File: src/rtl/bandai_eeprom_ctrl_if.sv
// Mapper-side register strobe bus and Microwire pins for the Bandai save EEPROM controller.
interface bandai_eeprom_ctrl_if;
    logic       IO_WE;
    logic [2:0] IO_ADDR;
    logic [7:0] IO_WDATA;
    logic [7:0] IO_RDATA;
    logic       EE_CS;
    logic       EE_SK;
    logic       EE_DI;
    logic       EE_DO;

    modport master (
        output IO_WE, IO_ADDR, IO_WDATA, EE_DO,
        input  IO_RDATA, EE_CS, EE_SK, EE_DI
    );

    modport slave (
        input  IO_WE, IO_ADDR, IO_WDATA, EE_DO,
        output IO_RDATA, EE_CS, EE_SK, EE_DI
    );
endinterface

File: src/rtl/bandai_eeprom_ctrl.sv
// 93C46-class (x16) Microwire controller behind console ports C4h-C8h:
// data/command/status registers, command/data framing and post-write ready polling.
module bandai_eeprom_ctrl #(
    parameter int unsigned SK_DIV    = 4,
    parameter int unsigned ADDR_BITS = 6,
    parameter int unsigned POLL_MAX  = 4096
) (
    input logic                 CLK,
    input logic                 RST,
    bandai_eeprom_ctrl_if.slave bus
);
    localparam int unsigned CMD_LEN = ADDR_BITS + 3;
    localparam int unsigned PER     = 2 * SK_DIV;
    localparam int unsigned CNT_MAX = (POLL_MAX > PER) ? POLL_MAX : PER;
    localparam int unsigned CNT_W   = $clog2(CNT_MAX + 1);
    localparam int unsigned BIT_W   = 4;

    typedef enum logic [2:0] {S_IDLE, S_CMD, S_DOUT, S_DIN, S_GAP, S_POLL, S_END} state_t;
    typedef enum logic [1:0] {OP_READ, OP_WRITE, OP_ERASE, OP_SHORT} op_t;

    state_t             state, state_n;
    op_t                op, op_n, start_op;
    logic [CNT_W-1:0]   cnt, cnt_n;
    logic [BIT_W-1:0]   bitn, bit_n;
    logic [14:0]        sh, sh_n;
    logic [15:0]        rbuf, rbuf_n;
    logic [15:0]        wdata, cmd;
    logic               done, done_n, timeout, timeout_n;
    logic               cs, cs_n, sk, sk_n, di, di_n;
    logic               do_s1, do_s2;
    logic               idle, start, period_end;
    logic [7:0]         rdata;

    assign idle  = (state == S_IDLE);
    assign start = idle && bus.IO_WE && (bus.IO_ADDR == 3'd4) && (|bus.IO_WDATA[7:4]);

    // Later assignments win: READ > WRITE > ERASE > SHORT.
    always_comb begin
        start_op = OP_SHORT;
        if (bus.IO_WDATA[6]) start_op = OP_ERASE;
        if (bus.IO_WDATA[5]) start_op = OP_WRITE;
        if (bus.IO_WDATA[4]) start_op = OP_READ;
    end

    // Host-visible data and command registers, frozen while a frame is running.
    always_ff @(posedge CLK or posedge RST) begin
        if (RST) begin
            wdata <= '0;
            cmd   <= '0;
        end else if (bus.IO_WE && idle) begin
            case (bus.IO_ADDR)
                3'd0:    wdata[7:0]  <= bus.IO_WDATA;
                3'd1:    wdata[15:8] <= bus.IO_WDATA;
                3'd2:    cmd[7:0]    <= bus.IO_WDATA;
                3'd3:    cmd[15:8]   <= bus.IO_WDATA;
                default: ;
            endcase
        end
    end

    always_ff @(posedge CLK or posedge RST) begin
        if (RST) begin
            state   <= S_IDLE;
            op      <= OP_READ;
            cnt     <= '0;
            bitn    <= '0;
            sh      <= '0;
            rbuf    <= '0;
            done    <= 1'b0;
            timeout <= 1'b0;
            cs      <= 1'b0;
            sk      <= 1'b0;
            di      <= 1'b0;
            do_s1   <= 1'b0;
            do_s2   <= 1'b0;
        end else begin
            state   <= state_n;
            op      <= op_n;
            cnt     <= cnt_n;
            bitn    <= bit_n;
            sh      <= sh_n;
            rbuf    <= rbuf_n;
            done    <= done_n;
            timeout <= timeout_n;
            cs      <= cs_n;
            sk      <= sk_n;
            di      <= di_n;
            do_s1   <= bus.EE_DO;
            do_s2   <= do_s1;
        end
    end

    // Counters restart on every state change; pin values are derived from the next state.
    always_comb begin
        state_n    = state;
        op_n       = op;
        cnt_n      = cnt + CNT_W'(1);
        bit_n      = bitn;
        sh_n       = sh;
        rbuf_n     = rbuf;
        done_n     = done;
        timeout_n  = timeout;
        cs_n       = 1'b0;
        sk_n       = 1'b0;
        di_n       = 1'b0;
        period_end = (cnt == CNT_W'(PER - 1));

        case (state)
            S_IDLE: begin
                cnt_n = '0;
                bit_n = '0;
                if (start) begin
                    op_n      = start_op;
                    done_n    = 1'b0;
                    timeout_n = 1'b0;
                    state_n   = S_CMD;
                end
            end
            S_CMD: if (period_end) begin
                cnt_n = '0;
                if (bitn == BIT_W'(CMD_LEN - 1)) begin
                    bit_n = '0;
                    case (op)
                        OP_READ:  state_n = S_DIN;
                        OP_WRITE: state_n = S_DOUT;
                        OP_ERASE: state_n = S_GAP;
                        default:  state_n = S_END;
                    endcase
                end else begin
                    bit_n = bitn + BIT_W'(1);
                end
            end
            S_DOUT: if (period_end) begin
                cnt_n = '0;
                if (bitn == BIT_W'(15)) begin
                    bit_n   = '0;
                    state_n = S_GAP;
                end else begin
                    bit_n = bitn + BIT_W'(1);
                end
            end
            S_DIN: if (period_end) begin
                cnt_n = '0;
                sh_n  = {sh[13:0], do_s2};
                if (bitn == BIT_W'(15)) begin
                    bit_n   = '0;
                    rbuf_n  = {sh, do_s2};
                    state_n = S_END;
                end else begin
                    bit_n = bitn + BIT_W'(1);
                end
            end
            S_GAP: if (period_end) begin
                cnt_n   = '0;
                state_n = S_POLL;
            end
            S_POLL: begin
                if (do_s2) begin
                    cnt_n   = '0;
                    state_n = S_END;
                end else if (cnt == CNT_W'(POLL_MAX - 1)) begin
                    cnt_n     = '0;
                    timeout_n = 1'b1;
                    state_n   = S_END;
                end
            end
            S_END: begin
                cnt_n   = '0;
                done_n  = 1'b1;
                state_n = S_IDLE;
            end
            default: state_n = S_IDLE;
        endcase

        case (state_n)
            S_CMD: begin
                cs_n = 1'b1;
                sk_n = (cnt_n >= CNT_W'(SK_DIV));
                di_n = cmd[BIT_W'(CMD_LEN - 1) - bit_n];
            end
            S_DOUT: begin
                cs_n = 1'b1;
                sk_n = (cnt_n >= CNT_W'(SK_DIV));
                di_n = wdata[BIT_W'(15) - bit_n];
            end
            S_DIN: begin
                cs_n = 1'b1;
                sk_n = (cnt_n >= CNT_W'(SK_DIV));
            end
            S_POLL:  cs_n = 1'b1;
            default: ;
        endcase
    end

    always_comb begin
        case (bus.IO_ADDR)
            3'd0:    rdata = rbuf[7:0];
            3'd1:    rdata = rbuf[15:8];
            3'd2:    rdata = cmd[7:0];
            3'd3:    rdata = cmd[15:8];
            3'd4:    rdata = {5'b00000, timeout, idle, done};
            default: rdata = 8'hFF;
        endcase
    end

    assign bus.IO_RDATA = rdata;
    assign bus.EE_CS    = cs;
    assign bus.EE_SK    = sk;
    assign bus.EE_DI    = di;
endmodule

File: src/flat_wrapper.sv
// flat-port wrapper written by rule: the top's interface ports become plain ports
module bandai_eeprom_ctrl_flat 
#(
    parameter int unsigned SK_DIV    = 4,
    parameter int unsigned ADDR_BITS = 6,
    parameter int unsigned POLL_MAX  = 4096
)
  (CLK, RST, bus_IO_WE, bus_IO_ADDR, bus_IO_WDATA, bus_EE_DO, bus_IO_RDATA, bus_EE_CS, bus_EE_SK, bus_EE_DI);
  bandai_eeprom_ctrl_if bus_i ();
  input logic CLK;
  input logic RST;
  input wire logic [$bits(bus_i.IO_WE)-1:0] bus_IO_WE;
  input wire logic [$bits(bus_i.IO_ADDR)-1:0] bus_IO_ADDR;
  input wire logic [$bits(bus_i.IO_WDATA)-1:0] bus_IO_WDATA;
  input wire logic [$bits(bus_i.EE_DO)-1:0] bus_EE_DO;
  output wire logic [$bits(bus_i.IO_RDATA)-1:0] bus_IO_RDATA;
  output wire logic [$bits(bus_i.EE_CS)-1:0] bus_EE_CS;
  output wire logic [$bits(bus_i.EE_SK)-1:0] bus_EE_SK;
  output wire logic [$bits(bus_i.EE_DI)-1:0] bus_EE_DI;
  assign bus_i.IO_WE = bus_IO_WE;
  assign bus_i.IO_ADDR = bus_IO_ADDR;
  assign bus_i.IO_WDATA = bus_IO_WDATA;
  assign bus_i.EE_DO = bus_EE_DO;
  assign bus_IO_RDATA = bus_i.IO_RDATA;
  assign bus_EE_CS = bus_i.EE_CS;
  assign bus_EE_SK = bus_i.EE_SK;
  assign bus_EE_DI = bus_i.EE_DI;
  bandai_eeprom_ctrl #(.SK_DIV(SK_DIV), .ADDR_BITS(ADDR_BITS), .POLL_MAX(POLL_MAX)) u_core (.CLK(CLK), .RST(RST), .bus(bus_i));
endmodule
File: config.mk
export PLATFORM = asap7
export DESIGN_NAME = bandai_eeprom_ctrl_flat
export DESIGN_NICKNAME = d
export VERILOG_FILES = /design/src/rtl/bandai_eeprom_ctrl_if.sv /design/src/rtl/bandai_eeprom_ctrl.sv /design/src/flat_wrapper.sv
export SDC_FILE = /design/constraint.sdc
export NUM_CORES = 1
export LEC_CHECK = 0
export ABC_AREA = 1
export BUFFER_PORTS_ARGS = -buffer_cell BUFx2_ASAP7_75t_R
export CORE_MARGIN = 1.5
export CORE_UTILIZATION = 60
export CORNER = BC
export DETAILED_ROUTE_END_ITERATION = 10
export GPL_TIMING_DRIVEN = 0
export PLACE_DENSITY = 0.8
export SLEW_MARGIN = 30
export SYNTH_ARGS = -nofsm -noshare
export SYNTH_HDL_FRONTEND = slang
export SYNTH_SLANG_ARGS = --single-unit
export TNS_END_PERCENT = 1
File: constraint.sdc
# times in ps, capacitances in fF
create_clock -name CLK -period 400 [get_ports CLK]
set_input_delay 0 -clock CLK [delete_from_list [all_inputs] [get_ports CLK]]
set_output_delay 0 -clock CLK [all_outputs]
set_load 0.5 [all_outputs]
==> results of run 1 <==
==> layout make-up <==
cell class | instances | area share
clock buffer | 10 | 0.01175
timing repair buffer | 53 | 0.04683
buffer | 18 | 0.01691
multi-input combinational | 383 | 0.4157
clock inverter | 6 | 0.008301
tap | 84 | 0.02631
tie | 92 | 0.04323
sequential | 92 | 0.3746
inverter | 116 | 0.05638
==> synth_stat cells, drive strengths merged <==
library cell    n
AO22            3
AO221           9
OR3             3
TIEHI           1
OA22            1
XOR2           10
AO32            1
BUF            18
OAI22           1
XNOR2           4
NOR3            5
DFFASRHQN      92
OA211           2
AO21           69
AND4            4
OA21            5
OAI21          25
INV           116
NAND3           7
OR4             4
NOR2           86
NAND2          69
AND2           21
AOI21          25
AND3           29
==> worst min path at each step <==
stage	start	end	slack, ps	cells past startpoint
6_report	bus_IO_WDATA[6]	u_core.cmd[6]	3	5
5_1_grt	bus_IO_WDATA[6]	u_core.wdata[6]	2	5
4_1_cts	bus_IO_WDATA[6]	u_core.cmd[6]	0.8	5
3_5_place_dp	bus_EE_DO	u_core.do_s1	1	1
3_3_place_gp	bus_EE_DO	u_core.do_s1	1	1
2_1_floorplan	bus_EE_DO	u_core.do_s1	-10	0
==> logic make-up after synthesis <==
family / share of synthesized area
XOR/XNOR: 0.02792
other: 0.0005440
buffers and inverters: 0.08450
AO/OA/AOI/OAI: 0.1831
flip-flops: 0.4337
AND/OR/NAND/NOR: 0.2702
==> where the power goes <==
part	internal [mW]	leakage (nW)	total (mW)	switching [mW]
sequential	0.194	9.37	0.194	0.000191
combinational	0.0143	38.5	0.0412	0.0269
clock	0.0765	1.27	0.206	0.129
==> metal layers <==
metal / wire [um] / vias to the layer above
M1: - / 2143
M2: 526 / 3047
M3: 815 / 330
M4: 124 / 40
M5: 39 / 0
M6: 0 / 0
M7: 0 / -
==> registers in the layout (all words and copies together) (netlist names), 2 cells and up <==
name and cells:
u_core.cmd 16, u_core.op 2, u_core.wdata 16, u_core.sh 15
u_core.cnt 13, u_core.bitn 4, u_core.rbuf 16, u_core.state 3
==> critical path: cells and delay by family, from the launching register on <==
| family | cells | cell delay [ps] |
|---|---|---|
| simple gates | 6 | 84 |
| compound gates | 5 | 78 |
| flops | 1 | 61 |
| xor+xnor | 1 | 41 |
| buf+inv | 1 | 18 |
==> what timing repair did <==
| action | CTS | global route |
|---|---|---|
| endpoints found under the setup margin | 0 | 0 |
| hold endpoints to repair | 92 | 0 |
| gates resized for setup | 0 | 0 |
| hold buffers | 26 | 0 |
| setup buffers | 0 | 0 |
==> through the flow <==
step | worst slack (ps) | cells | total power, mW | instance area (um^2) | hold WS (ps)
floorplan | 128.7 | 701 | 0.2247 | 84.39 | -9.972
global placement | 108.4 | 810 | 0.2337 | 88.66 | 1.143
detailed placement | 104.3 | 812 | 0.2365 | 89.33 | 1.141
CTS | 99.68 | 854 | 0.4419 | 93.09 | 0.7605
global route | 89.38 | 854 | 0.4539 | 93.09 | 1.652
finish | 97.56 | 854 | 0.4414 | 93.09 | 2.673
==> results.toml, run 1 <==
[detailed_routing]
drc_errors = 0
drt_iter0_markers = 180
num_vias = 5560
dr.pass1.iters = 4
ant_nets = 0
wire_per_inst_um = 1.762
drt_wl_total_um = 1505
routed_via_density = 6.511

[cts]
cts_tree = "done"
cts-root-buf = "BUFx4"
cts_max_level = 3
numCtsBuffers = 9
clock_latency_ps = 50
numClockSinks = 92
clock_path_buffers = 2
clk_pin_slew_ps = 21

[hold_path]
hold_path_class = "in -> reg"

[setup_path]
critical_path.cell_chain = "NAND2x1, NOR2x1, NAND2x2, NOR2x2, NAND2x2, OAI21x1, BUFx6f, AOI21x1, XOR2x2, OAI21x1, AOI21x1, OAI21x1, NAND2x2"
reg2reg_from = "u_core.cnt[4]"
start_kind = "flip-flop"
cp_slowest_cell = "DFFASRHQNx1"
reg2reg_to = "u_core.bus.EE_DI"
arrival_ps = 339
criticalPathCategory = "reg -> reg"
rrSetupSlack_ps = 98
setup.worst_path.start = "u_core.cnt[4]"
worstPathMaxFanout = 9
endpoint_kind = "flip-flop"
endpoint = "u_core.bus.EE_DI"
max_stage_delay_ps = 61
crit_required_ps = 436
rr_worst_depth = 13

[synth]
yosys_warnings = 1
synth_area_leader_cell = "DFFASRHQNx1"
synth.avg_cell_area_um2 = 0.1318
ys_seq_area_frac = 0.4337
yosysTopAreaCellShare = 0.4337
syn_area_um2 = 80.41
synth_cell_types = 33
yosys-top-cells-area = "DFFASRHQNx1 43%, NOR2x1 8.9%, AO21x1 7.5%, NAND2x1 6.7%, INVx1 6.1%"
netlist_instances = 610
ys_seq_elements = 92

[global_route]
grtUsageTotal = 0.08965
m2_usage = 0.1983
grt_pass1_wl_um = 2465
grt_util_m4 = 0.01359
first_global_vias = 5134
grt_start_max_net_pins = 36
m3_usage = 0.1957
grt_overflow_total = 0
grt.busiest_layer = "M2"

[timing]
relSlewSlack = 0.7401
fin_setup_tns_ps = 0
rsz0062_at_grt = "false"
finalCritPeriodShare = 0.7561
finClkSkew_ps = 3.304
fmaxAchievable_mhz = 3306
slew_violations = 0
hold_viol = 0
finalSetupViolCount = 0
tightest_slew_ps = 83.16
period_minus_slack_ps = 302.4

[flow_run]
drv_cap = 0

[finish]
final_common_cell = "INVx1"
syn_to_final_growth_pct = 15.77
fill_cells = 687
num-nets-final = 780
n_antenna_cell = 0
drive_above_1_share = 0.1922
multi_input_area_um2 = 38.70
regArea_um2 = 34.88
final_util = 0.7104
layout_common_cells = "111 x INVx1, 92 x DFFASRHQNx1, 92 x TIEHIx1, 82 x NOR2x1, 69 x AO21x1"

[floorplan]
die_area_um2 = 212.5
ioPinCount = 26
die_x_um = 14.58
core-area_um2 = 131.0
start_util = 0.6136
die_h_um = 14.58
rows = 42

[placed_design]
dp_hpwl_um = 1153
gp_congestion = 0.5634
placement.io_buffers = 25

[power_and_ir_drop]
vdd_drop_max_v = 0.002367
p_leak_nw = 49.14
pwr_density_cell_nw_per_um2 = 4741

[run_status]
status = "completed"
Note: power is estimated with default switching activity, not from simulation.
==> run 2: changes to the inputs <==
Settings changed: CORE_UTILIZATION 60 to 56, PLACE_DENSITY 0.8 to 0.78.
Clock period 400 ps to 265 ps, I/O delays scaled along.
==> run 2 against run 1 <==
Net effect:
- the run now ends with negative setup slack unresolved
- final cell count grew 3.7%
- clock skew increased by 0.28 ps
- sequential power up 51%
- power is 56% higher
- worst setup slack worse by 100 ps
- count of clock-buffer cells in the layout unchanged
- flip-flop and latch count stayed put
- cell area is 3.7% higher
- wire length increased by 6.6%
- hold slack lost 0.12 ps
- largest power group unchanged
- highest routed layer unchanged
==> results.toml, run 2 (synthesized netlist as in run 1, its figures left out) <==
[finish]
final_common_cell = "INVx1"
fill_cells = 711
top_regs = "u_core.cmd (16), u_core.rbuf (16), u_core.wdata (16)"
syn_to_final_growth_pct = 20.05
multi_input_area_um2 = 39.02
regArea_um2 = 34.88
num-nets-final = 810
layout_common_cells = "108 x INVx1, 92 x DFFASRHQNx1, 92 x TIEHIx1, 81 x NOR2x1, 69 x AO21x1"
n_antenna_cell = 0
fin_cells = 886
drive_above_1_share = 0.2325

[setup_path]
critical_path.cell_chain = "NAND2x1, NOR2x1, NAND2x2, NOR2x2, NAND2x2, OAI21x1, AOI21x1, BUFx3, NAND2x1, NAND2x1, OAI21x1, AOI21x1, OAI21x1, NAND2x2"
max_stage_delay_ps = 54
criticalPathCategory = "reg -> reg"
endpoint = "u_core.bus.EE_DI"
setup.worst_path.start = "u_core.cnt[7]"
arrival_ps = 308
rr_worst_depth = 14
cp_slowest_cell = "DFFASRHQNx1"
start_kind = "flip-flop"
worstPathMaxFanout = 6
endpoint_kind = "flip-flop"
crit_required_ps = 302
reg2reg_to = "u_core.bus.EE_DI"
rrSetupSlack_ps = -6
reg2reg_from = "u_core.cnt[7]"

[cts]
numCtsBuffers = 9
numClockSinks = 92
clk_pin_slew_ps = 23
clock_path_buffers = 2
cts_tree = "done"
cts-root-buf = "BUFx4"
cts_max_level = 3
clock_latency_ps = 50

[detailed_routing]
drc_errors = 0
drt_wl_total_um = 1604
routed_via_density = 6.542
drt_iter0_markers = 166
dr.pass1.iters = 4
ant_nets = 0
wire_per_inst_um = 1.810
num_vias = 5796

[timing]
tightest_slew_ps = 86.48
fmaxAchievable_mhz = 3687
finalCritPeriodShare = 1.024
finalSetupViolCount = 1
fin_ws_ps = -6.233
relSlewSlack = 0.7297
hold_ws_ps = 2.548
slew_violations = 0
finClkSkew_ps = 3.584
hold_viol = 0
rsz0062_at_grt = "true"
period_minus_slack_ps = 271.2

[placed_design]
dp_cells = 814
dp_hpwl_um = 1180
gp_congestion = 0.5699
placement.io_buffers = 25

[power_and_ir_drop]
p_leak_nw = 53.64
sw_frac_of_total = 0.3576
p_sw_mw = 0.2456
pwr-share-clk = 0.481
pwr_density_cell_nw_per_um2 = 7116
vdd_drop_max_v = 0.003743
combPwrFrac = 0.091
p_int_mw = 0.4413
pwr-share-seq = 0.427

[hold_path]
hold_path_class = "in -> reg"
hold_depth = 5

[floorplan]
rows = 43
ioPinCount = 26
die_x_um = 14.98
die_h_um = 14.98
core-area_um2 = 138.6
start_util = 0.5803
die_area_um2 = 224.5

[global_route]
grt_start_max_net_pins = 35
first_global_vias = 5330
grt_overflow_total = 0
grtUsageTotal = 0.08857
grt_pass1_wl_um = 2592

[run_status]
violations = "negative setup slack"
status = "complete, but fails checks"

[flow_run]
drv_cap = 0
## run 2: cell count changes in the layout (fill, tap and decap cells not counted), moves of 2 or more
cell	previous run	this run
NAND2x2	7	9
NAND2x1	62	60
INVx2	3	5
INVx4	0	2
BUFx3	3	33
INVx1	111	108
## run 2: timing repair
item	CTS	global route
hold endpoints to repair	93	0
hold buffers	26	0
setup buffers	21	10
gates resized for setup	7	6
endpoints found under the setup margin	2	2
pin swaps	3	17
## run 2: metrics by stage
stage	util	power, mW	setup WS, ps	cell area (um^2)	setup TNS (ps)
4_1_cts	0.6896	0.6881	-8.762	95.54	-10.72
5_1_grt	0.6967	0.7094	-15.59	96.53	-21.87
2_1_floorplan	-	0.3392	-4.261	84.39	-4.261
6_report	0.6967	0.6870	-6.233	96.53	-6.233
3_3_place_gp	0.6403	0.3528	-24.02	88.72	-38.60
3_5_place_dp	0.6452	0.3571	-27.54	89.39	-46.89
## run 2: worst min path at each step
stage          slack [ps]             from         endpoint
6_report                3  bus_IO_WDATA[6]   u_core.cmd[14]
4_1_cts               0.2  bus_IO_WDATA[6]  u_core.wdata[6]
3_3_place_gp            1        bus_EE_DO     u_core.do_s1
3_5_place_dp            1        bus_EE_DO     u_core.do_s1
2_1_floorplan         -10        bus_EE_DO     u_core.do_s1
5_1_grt               0.6  bus_IO_WDATA[6]   u_core.cmd[14]
## run 2: power by group through the flow
stage	Combinational, mW	Sequential [mW]	Clock, mW
floorplan	0.0351	0.304	0
global placement	0.0486	0.304	0
detailed placement	0.0534	0.304	0
CTS	0.0614	0.294	0.333
global route	0.0661	0.294	0.350
finish	0.0627	0.293	0.331
## run 2: per-layer routing
layer / global-route usage / wire length, um / vias to the layer above
M7: 0 / 0 / -
M6: 0 / 0 / 0
M5: 0.02380 / 32 / 0
M4: 0.01288 / 133 / 35
M3: 0.1946 / 865 / 351
M2: 0.1972 / 572 / 3208
M1: - / - / 2202
## run 2: cell type report
class                           instances  area share
Multi-Input combinational cell        383      0.4042
Timing Repair Buffer                   84     0.07325
Inverter                              116     0.05498
Buffer                                 17     0.01586
Tie cell                               92     0.04169
Sequential cell                        92      0.3613
Tap cell                               86     0.02598
Clock inverter                          6     0.01087
Clock buffer                           10     0.01193
## run 2: critical path: cells and delay by family, from the launching register on
kind | cells | cell delay [ps]
compound gates | 5 | 71
simple gates | 8 | 104
flops | 1 | 54
buf+inv | 1 | 23
==> run 3: changes to the inputs <==
Settings changed: CORE_UTILIZATION 56 to 57, CTS_BUF_LIST set to BUFx2_ASAP7_75t_R BUFx4_ASAP7_75t_R BUFx8_ASAP7_75t_R, PLACE_DENSITY 0.78 to 0.8.
==> run 3 against run 2 <==
Net effect:
- the run still ends with negative setup slack unresolved
- sequential share of layout area is 0.076 points lower
- first-iteration DRC count is 20% lower
- flip-flop and latch count stayed put
- via count is 0.72% higher
- hold slack better by 0.51 ps
- combinational power is 0.8% lower
- critical path type unchanged
- largest cell class unchanged
- largest power group unchanged
==> results.toml, run 3 (synthesized netlist as in run 1, its figures left out) <==
[hold_path]
hold_path_class = "in -> reg"

[timing]
hold_viol = 0
finalCritPeriodShare = 1.030
hold_ws_ps = 3.062
fin_ws_ps = -7.837
slew_violations = 0
tightest_slew_ps = 90.93
finalSetupViolCount = 1
finClkSkew_ps = 3.766
fmaxAchievable_mhz = 3665
rsz0062_at_grt = "true"
period_minus_slack_ps = 272.8
relSlewSlack = 0.7158

[power_and_ir_drop]
power.total_mw = 0.6515
vdd_drop_max_v = 0.003476
sw_frac_of_total = 0.3648
pwr-share-clk = 0.454
p_int_mw = 0.4138
p_sw_mw = 0.2376
combPwrFrac = 0.095
pwr_density_cell_nw_per_um2 = 6734
pwr-share-seq = 0.451
p_leak_nw = 55.09

[cts]
numClockSinks = 92
clock_path_buffers = 2
clk_pin_slew_ps = 21
numCtsBuffers = 9
cts_tree = "done"
cts_max_level = 3
cts-root-buf = "BUFx4"
clock_latency_ps = 50

[global_route]
first_global_vias = 5352
grt_overflow_total = 0
grtUsageTotal = 0.08860
grt_pass1_wl_um = 2585
grt_start_max_net_pins = 46

[floorplan]
start_util = 0.5856
ioPinCount = 26
die_h_um = 14.88
die_x_um = 14.88
core-area_um2 = 137.3
die_area_um2 = 221.3
rows = 43

[finish]
stdcell_area_um2 = 96.74
multi_input_area_um2 = 39.02
fill_cells = 677
regArea_um2 = 34.88
top_regs = "u_core.cmd (16), u_core.rbuf (16), u_core.wdata (16)"
drive_above_1_share = 0.2338
layout_common_cells = "110 x INVx1, 92 x DFFASRHQNx1, 92 x TIEHIx1, 81 x NOR2x1, 69 x AO21x1"
n_antenna_cell = 0
syn_to_final_growth_pct = 20.31
final_common_cell = "INVx1"
num-nets-final = 815
fin_cells = 890

[setup_path]
worstPathMaxFanout = 7
arrival_ps = 309
rrSetupSlack_ps = -8
critPathTopFamily = "simple AND/OR/NAND/NOR gates"
crit_required_ps = 301
critical_path.cell_chain = "BUFx3, NAND2x1, NOR2x1, NAND2x1, NOR2x2, NAND3x2, AND2x2, NOR2x2, XOR2x2, OAI21x1, AOI21x1, OAI21x1, NAND2x2"
start_kind = "flip-flop"
max_stage_delay_ps = 54
criticalPathCategory = "reg -> reg"
worst-path-buf-inv = 1
cp_slowest_cell = "DFFASRHQNx1"
endpoint_kind = "flip-flop"

[placed_design]
gp_congestion = 0.5642
placement.io_buffers = 25
dp_cells = 814
dp_hpwl_um = 1147
post-place-ws_ps = -26.88
dpl_cell_area_um2 = 89.39

[run_status]
status = "complete, but fails checks"
violations = "negative setup slack"

[detailed_routing]
routed_via_density = 6.560
drc_errors = 0
wire_per_inst_um = 1.804
routed-wl-m4_um = 142
drt_iter0_markers = 132
wl_m3_um = 861
dr.pass1.iters = 4
drt_wl_total_um = 1606
drt-m2-wl_um = 569
ant_nets = 0
num_vias = 5838

[flow_run]
drv_cap = 0
==> run 3: final timing paths <==
| check | end | cells past startpoint | start |
|---|---|---|---|
| worst max-delay path | u_core.bus.EE_DI | 13 | u_core.cnt[4] |
| worst min-delay path | u_core.wdata[6] | 5 | bus_IO_WDATA[6] |
| worst max register to register | u_core.bus.EE_DI | 13 | u_core.cnt[4] |
| worst min register to register | u_core.do_s2 | 1 | u_core.do_s1 |
| max in group asynchronous | u_core.wdata[13] | 8 | RST |
| min in group asynchronous | u_core.sh[1] | 7 | RST |
==> run 3: layout make-up <==
cell class | count | share of cell area
flip-flops and latches | 92 | 0.3605
multi-input cells | 383 | 0.4033
repair buffers | 88 | 0.07852
tie cells | 92 | 0.04160
well taps | 86 | 0.02592
clock buffers | 9 | 0.009495
plain buffers | 18 | 0.01763
clock inverters | 6 | 0.008139
inverters | 116 | 0.05486
==> run 3: worst register-to-register path, stage delays in order, from the launching register on <==
cell         delay, ps
DFFASRHQNx1         54
BUFx3               20
NAND2x1             10
NOR2x1              13
NAND2x1             14
NOR2x2              14
NAND3x2             19
AND2x2              19
NOR2x2              17
XOR2x2              37
OAI21x1             10
AOI21x1             11
OAI21x1             12
NAND2x2             10
==> run 3: per-stage QoR <==
step	setup TNS (ps)	utilization
after global routing	-15.79	0.7046
final	-7.837	0.7046
after detailed placement	-43.83	0.6511
after global placement	-38.52	0.6462
after floorplan	-4.261	-
after CTS	-3.981	0.6947
==> run 3: repair_timing <==
item / CTS / global route
hold buffers: 26 / 0
setup buffers: 21 / 14
hold endpoints to repair: 82 / 0
resized for setup: 9 / 5
setup endpoints to repair: 2 / 2
pin swaps: 8 / 5
==> run 3: power by group through the flow <==
stage / clock [mW] / sequential, mW / combinational, mW
6_report: 0.296 / 0.294 / 0.0622
5_1_grt: 0.314 / 0.293 / 0.0656
4_1_cts: 0.298 / 0.294 / 0.0613
3_5_place_dp: 0 / 0.304 / 0.0531
3_3_place_gp: 0 / 0.304 / 0.0485
2_1_floorplan: 0 / 0.304 / 0.0351
==> run 3: metal layers <==
metal  track usage  share of wire
M7               0              0
M6               0              0
M5         0.02311          0.020
M3          0.1940           0.54
M2          0.1952           0.35
M4         0.01562          0.088
